$ cat config.mk
export PLATFORM = ihp-sg13g2
export DESIGN_NAME = ntt_sched_ctrl
export DESIGN_NICKNAME = d
export VERILOG_FILES = /design/src/rtl/ntt_pkg.sv /design/src/rtl/ntt_sched_dly.sv /design/src/rtl/ntt_sched_ctrl.sv
export SDC_FILE = /design/constraint.sdc
export NUM_CORES = 1
export LEC_CHECK = 0
export ABC_CLOCK_PERIOD_IN_PS = 2400
export BUFFER_PORTS_ARGS = -buffer_cell sg13g2_buf_4
export CORE_UTILIZATION = 25
export DETAILED_ROUTE_END_ITERATION = 8
export HOLD_SLACK_MARGIN = 0.05
export PLACE_DENSITY_LB_ADDON = 0.05
export RECOVER_POWER = 100
export SLEW_MARGIN = 20
export SYNTH_ARGS = -nofsm -noshare
export SYNTH_HDL_FRONTEND = slang
export SYNTH_HIERARCHICAL = 1
export SYNTH_SLANG_ARGS = --single-unit
export TNS_END_PERCENT = 50
$ cat constraint.sdc
create_clock -name i_clk -period 2.4 [get_ports i_clk]
set_input_delay 0.48 -clock i_clk [delete_from_list [all_inputs] [get_ports i_clk]]
set_output_delay 0.48 -clock i_clk [all_outputs]
set_load 0.02 [all_outputs]
$ cat src/rtl/ntt_pkg.sv
// Shared definitions for the NTT butterfly scheduler.
// Holds the FSM state encoding and the index-to-bank/address mapping helpers.
// Purely declarative: no state, no timing.
package ntt_pkg;

    typedef enum logic [1:0] {
        ST_IDLE  = 2'd0,
        ST_RUN   = 2'd1,
        ST_DRAIN = 2'd2,
        ST_DONE  = 2'd3
    } state_t;

    // Two indices differing in exactly one bit always land in opposite banks.
    function automatic logic bank_of(input logic [15:0] idx);
        return ^idx;
    endfunction

    // Word address inside the selected bank.
    function automatic logic [15:0] addr_of(input logic [15:0] idx);
        return idx >> 1;
    endfunction

endpackage

$ cat src/rtl/ntt_sched_dly.sv
// Valid+payload shift register with an intermediate valid tap.
// Latency: DEPTH cycles to o_vld/o_dat, TAP cycles to o_tap_vld.
// No backpressure: shifts every cycle, o_any_vld reports any entry in flight.
module ntt_sched_dly #(
    parameter int DEPTH = 7,
    parameter int TAP   = 1,
    parameter int WIDTH = 8
) (
    input  logic             i_clk,
    input  logic             i_rst_n,
    input  logic             i_vld,
    input  logic [WIDTH-1:0] i_dat,
    output logic             o_tap_vld,
    output logic             o_vld,
    output logic [WIDTH-1:0] o_dat,
    output logic             o_any_vld
);

    logic [DEPTH-1:0] r_vld;
    logic [WIDTH-1:0] r_dat [DEPTH];

    // Element j holds the entry issued j+1 cycles ago.
    always_ff @(posedge i_clk or negedge i_rst_n) begin
        if (!i_rst_n) begin
            r_vld <= '0;
            for (int j = 0; j < DEPTH; j++) begin
                r_dat[j] <= '0;
            end
        end else begin
            r_vld    <= {r_vld[DEPTH-2:0], i_vld};
            r_dat[0] <= i_dat;
            for (int j = 1; j < DEPTH; j++) begin
                r_dat[j] <= r_dat[j-1];
            end
        end
    end

    assign o_tap_vld = r_vld[TAP-1];
    assign o_vld     = r_vld[DEPTH-1];
    assign o_dat     = r_dat[DEPTH-1];
    assign o_any_vld = |r_vld;

endmodule

$ cat src/rtl/ntt_sched_ctrl.sv
// Stage/butterfly scheduler for an in-place radix-2 NTT/INTT, one butterfly per cycle.
// Latency: bfu_en RAM_LAT, wr_* RAM_LAT+BFU_LAT cycles after rd_en; each stage drains fully.
// Backpressure: i_hold stalls issue only; in-flight entries keep flowing to write-back.
module ntt_sched_ctrl
    import ntt_pkg::*;
#(
    parameter int LOG_N   = 8,
    parameter int RAM_LAT = 1,
    parameter int BFU_LAT = 6
) (
    input  logic             i_clk,
    input  logic             i_reset,
    input  logic             i_start,
    input  logic             i_inv,
    input  logic             i_hold,
    output logic             o_ready,
    output logic             o_busy,
    output logic             o_done,
    output logic             o_rd_en,
    output logic             o_rd_set,
    output logic [LOG_N-2:0] o_rd_addr0,
    output logic [LOG_N-2:0] o_rd_addr1,
    output logic             o_rd_swap,
    output logic [LOG_N:0]   o_tw_addr,
    output logic             o_bfu_en,
    output logic             o_wr_en,
    output logic             o_wr_set,
    output logic [LOG_N-2:0] o_wr_addr0,
    output logic [LOG_N-2:0] o_wr_addr1,
    output logic             o_wr_swap
);

    localparam int AW     = LOG_N - 1;
    localparam int HALF_N = 1 << (LOG_N - 1);
    localparam int DLY    = RAM_LAT + BFU_LAT;
    localparam int PW     = 2 * AW + 2;
    localparam logic [AW-1:0] K_LAST     = AW'(HALF_N - 1);
    localparam logic [3:0]    LAST_STAGE = 4'(LOG_N - 1);

    state_t          r_state;
    logic [3:0]      r_stage;
    logic [AW-1:0]   r_k;
    logic            r_inv;

    logic             w_rd_en;
    logic             w_any_vld;
    logic [3:0]       w_h;
    logic [LOG_N-1:0] w_half;
    logic [LOG_N-1:0] w_grp;
    logic [LOG_N-1:0] w_off;
    logic [LOG_N-1:0] w_i0;
    logic [LOG_N-1:0] w_i1;
    logic [LOG_N-1:0] w_tw_idx;
    logic             w_swap;
    logic [AW-1:0]    w_a_i0;
    logic [AW-1:0]    w_a_i1;
    logic [PW-1:0]    w_rd_dat;
    logic [PW-1:0]    w_wr_dat;

    assign w_rd_en = (r_state == ST_RUN) && !i_hold;

    // Butterfly index pair, bank split and twiddle index for the current (s, k).
    always_comb begin
        w_h      = LAST_STAGE - r_stage;
        w_half   = LOG_N'(1) << w_h;
        w_grp    = LOG_N'(r_k) >> w_h;
        w_off    = LOG_N'(r_k) & (w_half - LOG_N'(1));
        w_i0     = (w_grp << (w_h + 4'd1)) + w_off;
        w_i1     = w_i0 + w_half;
        w_swap   = bank_of(16'(w_i0));
        w_a_i0   = AW'(addr_of(16'(w_i0)));
        w_a_i1   = AW'(addr_of(16'(w_i1)));
        w_tw_idx = (LOG_N'(1) << r_stage) + w_grp;
    end

    // Read-side fields are forced to zero whenever no butterfly is issued.
    always_comb begin
        o_rd_en    = w_rd_en;
        o_rd_set   = w_rd_en & r_stage[0];
        o_rd_swap  = w_rd_en & w_swap;
        o_rd_addr0 = '0;
        o_rd_addr1 = '0;
        o_tw_addr  = '0;
        if (w_rd_en) begin
            o_rd_addr0 = w_swap ? w_a_i1 : w_a_i0;
            o_rd_addr1 = w_swap ? w_a_i0 : w_a_i1;
            o_tw_addr  = {r_inv, w_tw_idx};
        end
    end

    assign w_rd_dat = {o_rd_set, o_rd_addr0, o_rd_addr1, o_rd_swap};

    ntt_sched_dly #(
        .DEPTH (DLY),
        .TAP   (RAM_LAT),
        .WIDTH (PW)
    ) u_dly (
        .i_clk     (i_clk),
        .i_rst_n   (i_reset),
        .i_vld     (w_rd_en),
        .i_dat     (w_rd_dat),
        .o_tap_vld (o_bfu_en),
        .o_vld     (o_wr_en),
        .o_dat     (w_wr_dat),
        .o_any_vld (w_any_vld)
    );

    assign {o_wr_set, o_wr_addr0, o_wr_addr1, o_wr_swap} = w_wr_dat;

    // Stage/butterfly sequencing; a stage starts only once the previous one has fully written back.
    always_ff @(posedge i_clk or negedge i_reset) begin
        if (!i_reset) begin
            r_state <= ST_IDLE;
            r_stage <= '0;
            r_k     <= '0;
            r_inv   <= 1'b0;
        end else begin
            case (r_state)
                ST_IDLE: begin
                    if (i_start) begin
                        r_inv   <= i_inv;
                        r_stage <= '0;
                        r_k     <= '0;
                        r_state <= ST_RUN;
                    end
                end
                ST_RUN: begin
                    if (w_rd_en) begin
                        if (r_k == K_LAST) begin
                            r_k     <= '0;
                            r_state <= ST_DRAIN;
                        end else begin
                            r_k <= r_k + AW'(1);
                        end
                    end
                end
                ST_DRAIN: begin
                    if (!w_any_vld) begin
                        if (r_stage == LAST_STAGE) begin
                            r_stage <= '0;
                            r_state <= ST_DONE;
                        end else begin
                            r_stage <= r_stage + 4'd1;
                            r_state <= ST_RUN;
                        end
                    end
                end
                default: begin
                    r_state <= ST_IDLE;
                end
            endcase
        end
    end

    assign o_ready = (r_state == ST_IDLE);
    assign o_busy  = (r_state != ST_IDLE);
    assign o_done  = (r_state == ST_DONE);

endmodule

==> results of run 1 <==
-- cell usage in the layout, fill, tap and decap left out, types with 8 or more instances in the layout --
| master | synthesis | layout |
|---|---|---|
| and3_1 | 9 | 9 |
| buf_4 | 3 | 20 |
| a21oi_1 | 11 | 11 |
| nand2_1 | 32 | 31 |
| buf_8 | 2 | 35 |
| nand3_1 | 13 | 13 |
| buf_16 | 1 | 16 |
| buf_1 | 27 | 90 |
| dfrbpq_1 | 133 | 127 |
| a22oi_1 | 13 | 13 |
| o21ai_1 | 25 | 25 |
| mux2_1 | 10 | 9 |
| buf_2 | 6 | 10 |
| and2_1 | 9 | 9 |
| nor2_1 | 28 | 28 |
| xnor2_1 | 8 | 8 |
| inv_1 | 20 | 24 |
| nor2b_1 | 11 | 9 |
| nand2b_1 | 13 | 12 |
| or2_1 | 14 | 14 |
-- path summary, 6_finish.rpt --
check | endpoint | startpoint | slack, ns
worst max-delay path | o_rd_addr0[2] | r_stage[2]$_DFFE_PN0P_ | 0.08
worst min-delay path | u_dly/r_dat[48]$_DFF_PN0_ | u_dly/r_dat[64]$_DFF_PN0_ | 0.18
worst max register to register | r_k[2]$_DFFE_PN0P_ | r_state[0]$_DFFE_PN0P_ | 0.82
worst min register to register | u_dly/r_dat[48]$_DFF_PN0_ | u_dly/r_dat[64]$_DFF_PN0_ | 0.18
max in group asynchronous | u_dly/o_dat[9]$_DFF_PN0_ | i_reset | 1.18
min in group asynchronous | u_dly/r_dat[78]$_DFF_PN0_ | i_reset | 0.66
-- critical path: stages (launching register included) --
cell and delay [ns]:
dfrbpq_2 0.21, buf_1 0.08, nor3_2 0.10, o21ai_1 0.10
a221oi_1 0.21, o21ai_1 0.18, buf_2 0.13, buf_8 0.08
and3_1 0.07, or4_1 0.21, buf_4 0.10
-- final cells by class --
cell class / count / area, um^2 / area share
flip-flops and latches: 133 / 6530 / 0.556
multi-input cells: 240 / 2500 / 0.213
clock buffers: 49 / 1500 / 0.128
repair buffers: 122 / 1080 / 0.0920
inverters: 20 / 111 / 0.00942
clock inverters: 5 / 27.2 / 0.00232
-- sequential cells by signal, indices dropped and copies added, names as in the netlist --
register and count:
u_dly/r_dat 96, u_dly/o_dat 16, r_k 7, u_dly/r_vld 7, r_stage 4, r_state 2
r_inv 1
-- where the power goes --
group          internal (mW)  switching [mW]  total, mW
combinational          0.475           0.675       1.15
clock                   1.98           0.788       2.77
sequential              3.48          0.0724       3.55
-- per-layer routing --
metal   routed length (um)  track usage  up-vias
Metal3                6700       0.0637       56
Metal1                   -            -     1823
Metal4                 264            0        0
Metal5                   0            0        -
Metal2                9080        0.110     1516
-- cell families (layout without fill, tap and decap cells) --
kind of cell | after synthesis | in the layout | synth area share
compound gates | 56 | 56 | 0.0594
xor+xnor | 12 | 12 | 0.0184
buf+inv | 59 | 196 | 0.0522
flops | 133 | 133 | 0.687
mux | 12 | 12 | 0.0272
simple gates | 160 | 160 | 0.156
-- through the flow --
step / hold WS [ns] / instance area, um^2 / power (mW) / std cells
after floorplan: 0.184 / 9490 / 4.30 / 432
after global placement: 0.184 / 10300 / 4.71 / 498
after detailed placement: 0.184 / 10300 / 4.71 / 498
after CTS: 0.170 / 11900 / 7.56 / 560
final: 0.181 / 11700 / 7.47 / 569
after global routing: 0.153 / 11700 / 7.77 / 569
-- what timing repair did --
| action | in CTS | in global routing |
|---|---|---|
| endpoints found under the setup margin | 10 | 16 |
| resized for setup | 4 | 22 |
| setup buffers | 8 | 9 |
| pin swaps | 6 | 13 |
==> key figures, run 1 <==
Timing
  – Max Transition Viols Final: 0
  – Tightest Pin Transition: 0.295 ns
  – Final worst path period need: 2.32 ns
  – Slew headroom: 0.882
  – Final hold viol count: 0
  – Max Clock Skew: 0.00928 ns
  – Fin Setup TNS: 0 ns
  – RSZ-0062 raised after global routing: true
  – Pins over their fanout limit: 1
  – Final setup viols: 0
  – Tcrit/Tclk final: 0.969
  – Fmax: 430 MHz
  – Setup ws final: 0.0751 ns

Run status
  – Status: finished, violations left
  – Failing checks: max-fanout violations

Synthesis
  – Synth Flop Type: dfrbpq_1
  – Count leader, synth: dfrbpq_1
  – Top cells by area, synth: dfrbpq_1 69%, nand2_1 2.4%, o21ai_1 2.4%
  – Netlist Area Pre-Place: 9490 um^2
  – Syn Nets: 437
  – Synth warn: 4
  – Post-synthesis register bit count: 133
  – Synth area leader: dfrbpq_1
  – Mean Syn Cell Area: 22.0 um^2
  – Top cells by instance count after synthesis: 133 x dfrbpq_1, 32 x nand2_1, 28 x nor2_1
  – Sequential element share of the synthesized area: 0.687
  – Yosys cell types: 34
  – Synth top area share: 0.687
  – Cells after Synth: 432

CTS
  – CTS tree: done
  – Clk root buf: buf_8
  – H-tree Lvls: 5
  – Num CTS Buffers: 49
  – Hold buffers post-CTS: 0
  – Clk Latency, worst-skew pair: 0.37 ns
  – Clock-pin slew on the worst setup and hold paths: 0.03 ns
  – # clock sinks: 133
  – CTS Buffer Depth: 3

Finish
  – Fillers: 2410
  – Final nets: 571
  – Final Core Density: 0.313
  – Ratio of cells with drive above 1 in the final layout: 0.172
  – P&R area growth vs syn: 23.8%
  – N_diodes: 0

Route
  – Drc violations: 0
  – Vias/cell: 5.97
  – Vias: 3395
  – Detailed Routing Iterations Pass 1: 4
  – DRT Wirelength: 16000 um
  – Routed wire length per instance: 28.2 um
  – DRT iter0 DRCs: 189
  – Routed Antenna Nets: 0

Floorplan
  – Ports: 52
  – Die area: 52800 um^2
  – Core area: 37500 um^2
  – Num tapcells: 0
  – Initial Util: 0.253
  – Row cnt: 51
  – Die W: 230 um
  – Die Y: 230 um

Global routing
  – First-pass GRT wire length: 24700 um
  – GRT Total Usage: 0.0422
  – Vias in the first global route: 3427
  – Largest net degree at the start of global routing: 17
  – Gr ovfl total: 0
  – Initial antenna violation count: 0

Placement
  – Setup slack at placement: 0.298 ns
  – PortBufs: 51
  – Post-DP HPWL: 11700 um
  – Routability congestion estimate: 0.468

Worst hold path
  – Worst hold path type: flip-flop to flip-flop
  – Hold Path Depth: 0

Worst setup path
  – Setup crit start kind: flip-flop
  – Crit. End Element: primary output
  – Worst path required time: 1.92 ns
  – Setup CP Type: flip-flop to primary output
  – Worst-case reg-to-reg path depth: 8
  – Crit Path Max Fanout: 8
  – Critical Path AT: 1.84 ns

Run
  – Max cap viols: 0

Power and ir drop
  – PD cells: 636 nW/um^2
  – Pleak: 1690 nW
  – Worst vdd ir: 0.00788 V
Note: power is estimated with default switching activity, not from simulation.
==> inputs of run 2 (changes only) <==
--- a/config.mk
+++ b/config.mk
@@ -8,7 +8,9 @@
 export ABC_CLOCK_PERIOD_IN_PS = 2400
 export BUFFER_PORTS_ARGS = -buffer_cell sg13g2_buf_4
 export CORE_UTILIZATION = 25
+export CTS_BUF_LIST = sg13g2_buf_8
 export DETAILED_ROUTE_END_ITERATION = 8
+export GPL_TIMING_DRIVEN = 0
 export HOLD_SLACK_MARGIN = 0.05
 export PLACE_DENSITY_LB_ADDON = 0.05
 export RECOVER_POWER = 100
==> key figures, run 2 (synthesized netlist as in run 1, its figures left out) <==
Worst setup path
  – Worst path required time: 1.92 ns
  – CP peak stage delay: 0.26 ns
  – Reg2Reg Capture Point: u_dly/r_dat[105]$_DFF_PN0_
  – Crit path to: o_rd_addr0[1]
  – Crit. End Element: primary output
  – R2R setup slack: 0.74 ns
  – Worst-case reg-to-reg path depth: 9
  – Cell Chain, Critical Path: buf_8 > or2_1 > a21o_1 > a221oi_1 > or3_1 > buf_8 > buf_16 > a22oi_1 > or4_1 > buf_8
  – CP dominant cell by count: buf_8
  – Worst r2r src: r_stage[2]$_DFFE_PN0P_
  – Worst Setup SP: r_stage[2]$_DFFE_PN0P_
  – Crit Path Max Fanout: 8
  – Critical-path top delay cell: or4_1
  – Critical Path AT: 1.92 ns
  – Setup crit start kind: flip-flop
  – Setup CP Type: flip-flop to primary output

Finish
  – Final nets: 617
  – Most common library cell in the layout ignoring fill and taps: dfrbpq_1
  – Final Core Density: 0.326
  – Design Area, Final: 12200 um^2
  – N_diodes: 0
  – Fillers: 2381
  – Biggest register: u_dly/r_dat
  – P&R area growth vs syn: 28.9%
  – Largest register FFs: 96
  – Ratio of cells with drive above 1 in the final layout: 0.213
  – Most frequent cells in the layout: 129 x dfrbpq_1, 105 x buf_1, 63 x buf_8

Power and ir drop
  – Final Total Pwr: 7.17 mW
  – Comb pwr share: 0.199
  – Power Internal: 5.63 mW
  – Reg power frac: 0.493
  – Switching share of power: 0.215
  – Psw: 1.54 mW
  – Clk pwr share: 0.308
  – Worst vdd ir: 0.00601 V
  – Pleak: 1660 nW
  – PD cells: 586 nW/um^2

Route
  – DRT iter0 DRCs: 194
  – Routed wire length per instance: 28.9 um
  – DRT Wirelength: 17800 um
  – Drc violations: 0
  – Vias: 3700
  – Vias/cell: 6.02
  – Detailed Routing Iterations Pass 1: 4
  – Routed Antenna Nets: 0

CTS
  – CTS tree: done
  – Hold buffers post-CTS: 0
  – # clock sinks: 133
  – Clock-pin slew on the worst setup and hold paths: 0.03 ns
  – H-tree Lvls: 5
  – CTS Buffer Depth: 3
  – Clk root buf: buf_8
  – Clk Latency, worst-skew pair: 0.30 ns
  – Num CTS Buffers: 49

Timing
  – Final hold viol count: 0
  – Max Clock Skew: 0.0101 ns
  – Tightest Pin Transition: 0.272 ns
  – Fin Setup TNS: 0 ns
  – RSZ-0062 raised after global routing: true
  – Final setup viols: 0
  – Fmax: 417 MHz
  – Slew headroom: 0.891
  – Max Transition Viols Final: 0
  – Pins over their fanout limit: 1
  – Tcrit/Tclk final: 0.999
  – Final worst path period need: 2.40 ns

Run status
  – Status: finished, violations left
  – Failing checks: max-fanout violations

Run
  – Max cap viols: 0

Worst hold path
  – Worst hold path type: flip-flop to flip-flop

Global routing
  – Initial antenna violation count: 0
  – First-pass GRT wire length: 27200 um
  – Vias in the first global route: 3745
  – Gr ovfl total: 0
  – GRT Total Usage: 0.0467
  – Largest net degree at the start of global routing: 17

Placement
  – Area of placed instances: 10500 um^2
  – Routability congestion estimate: 0.468
  – Post-DP HPWL: 12400 um
  – PortBufs: 51

Floorplan
  – Row cnt: 51
  – Die Y: 230 um
  – Die W: 230 um
  – Core area: 37500 um^2
  – Ports: 52
  – Die area: 52800 um^2
  – Initial Util: 0.253
  – Num tapcells: 0
[run 2: per-layer routing]
metal | track usage | wire length (um) | part of all wire
Metal5 | 0 | 18 | 0.0010
Metal4 | 0.00315 | 1090 | 0.061
Metal3 | 0.0710 | 7370 | 0.41
Metal2 | 0.118 | 9310 | 0.52
[run 2: worst min path at each step]
stage	startpoint	end	slack, ns	depth (start not counted)
2_1_floorplan	u_dly/r_dat[16]$_DFF_PN0_	u_dly/o_dat[0]$_DFF_PN0_	0.18	0
3_3_place_gp	u_dly/r_dat[76]$_DFF_PN0_	u_dly/r_dat[60]$_DFF_PN0_	0.18	0
3_5_place_dp	u_dly/r_dat[33]$_DFF_PN0_	u_dly/r_dat[17]$_DFF_PN0_	0.18	0
4_1_cts	u_dly/r_dat[92]$_DFF_PN0_	u_dly/r_dat[76]$_DFF_PN0_	0.18	0
5_1_grt	u_dly/r_dat[53]$_DFF_PN0_	u_dly/r_dat[37]$_DFF_PN0_	0.18	0
6_report	u_dly/r_dat[77]$_DFF_PN0_	u_dly/r_dat[61]$_DFF_PN0_	0.19	0
[run 2: worst max-delay path: cells and delay by family, from the launching register on]
family          cells  cell delay, ns
compound gates      3            0.46
buf+inv             4            0.36
simple gates        3            0.61
flops               1            0.18
[run 2: through the flow]
| step | worst slack, ns | hold slack [ns] | std cells |
|---|---|---|---|
| finish | 0.00222 | 0.187 | 615 |
| global route | -0.119 | 0.184 | 615 |
| CTS | -0.0767 | 0.181 | 607 |
| detailed placement | -0.276 | 0.184 | 526 |
| global placement | 0.107 | 0.184 | 483 |
| floorplan | 0.596 | 0.184 | 432 |
[run 2: power by group through the flow]
stage / clock network [mW] / registers [mW] / logic (mW)
detailed placement: 0 / 3.56 / 1.22
CTS: 2.27 / 3.54 / 1.40
finish: 2.21 / 3.54 / 1.43
global route: 2.38 / 3.56 / 1.56
global placement: 0 / 3.56 / 1.14
floorplan: 0 / 3.55 / 0.756
[run 2: cell type report]
cell class                      count  area, um^2  share of cell area
Clock inverter                      5        27.2             0.00222
Buffer                             35         390              0.0319
Clock buffer                       49        1160              0.0945
Inverter                           20         111             0.00905
Multi-Input combinational cell    240        2520               0.206
Sequential cell                   133        6520               0.533
Timing Repair Buffer              133        1500               0.123
[run 2: what timing repair did]
item,CTS,global route
pin swaps,21,27
endpoints found under the hold margin,0,0
endpoints found under the setup margin,15,19
setup buffers,30,14
gates resized for setup,46,28
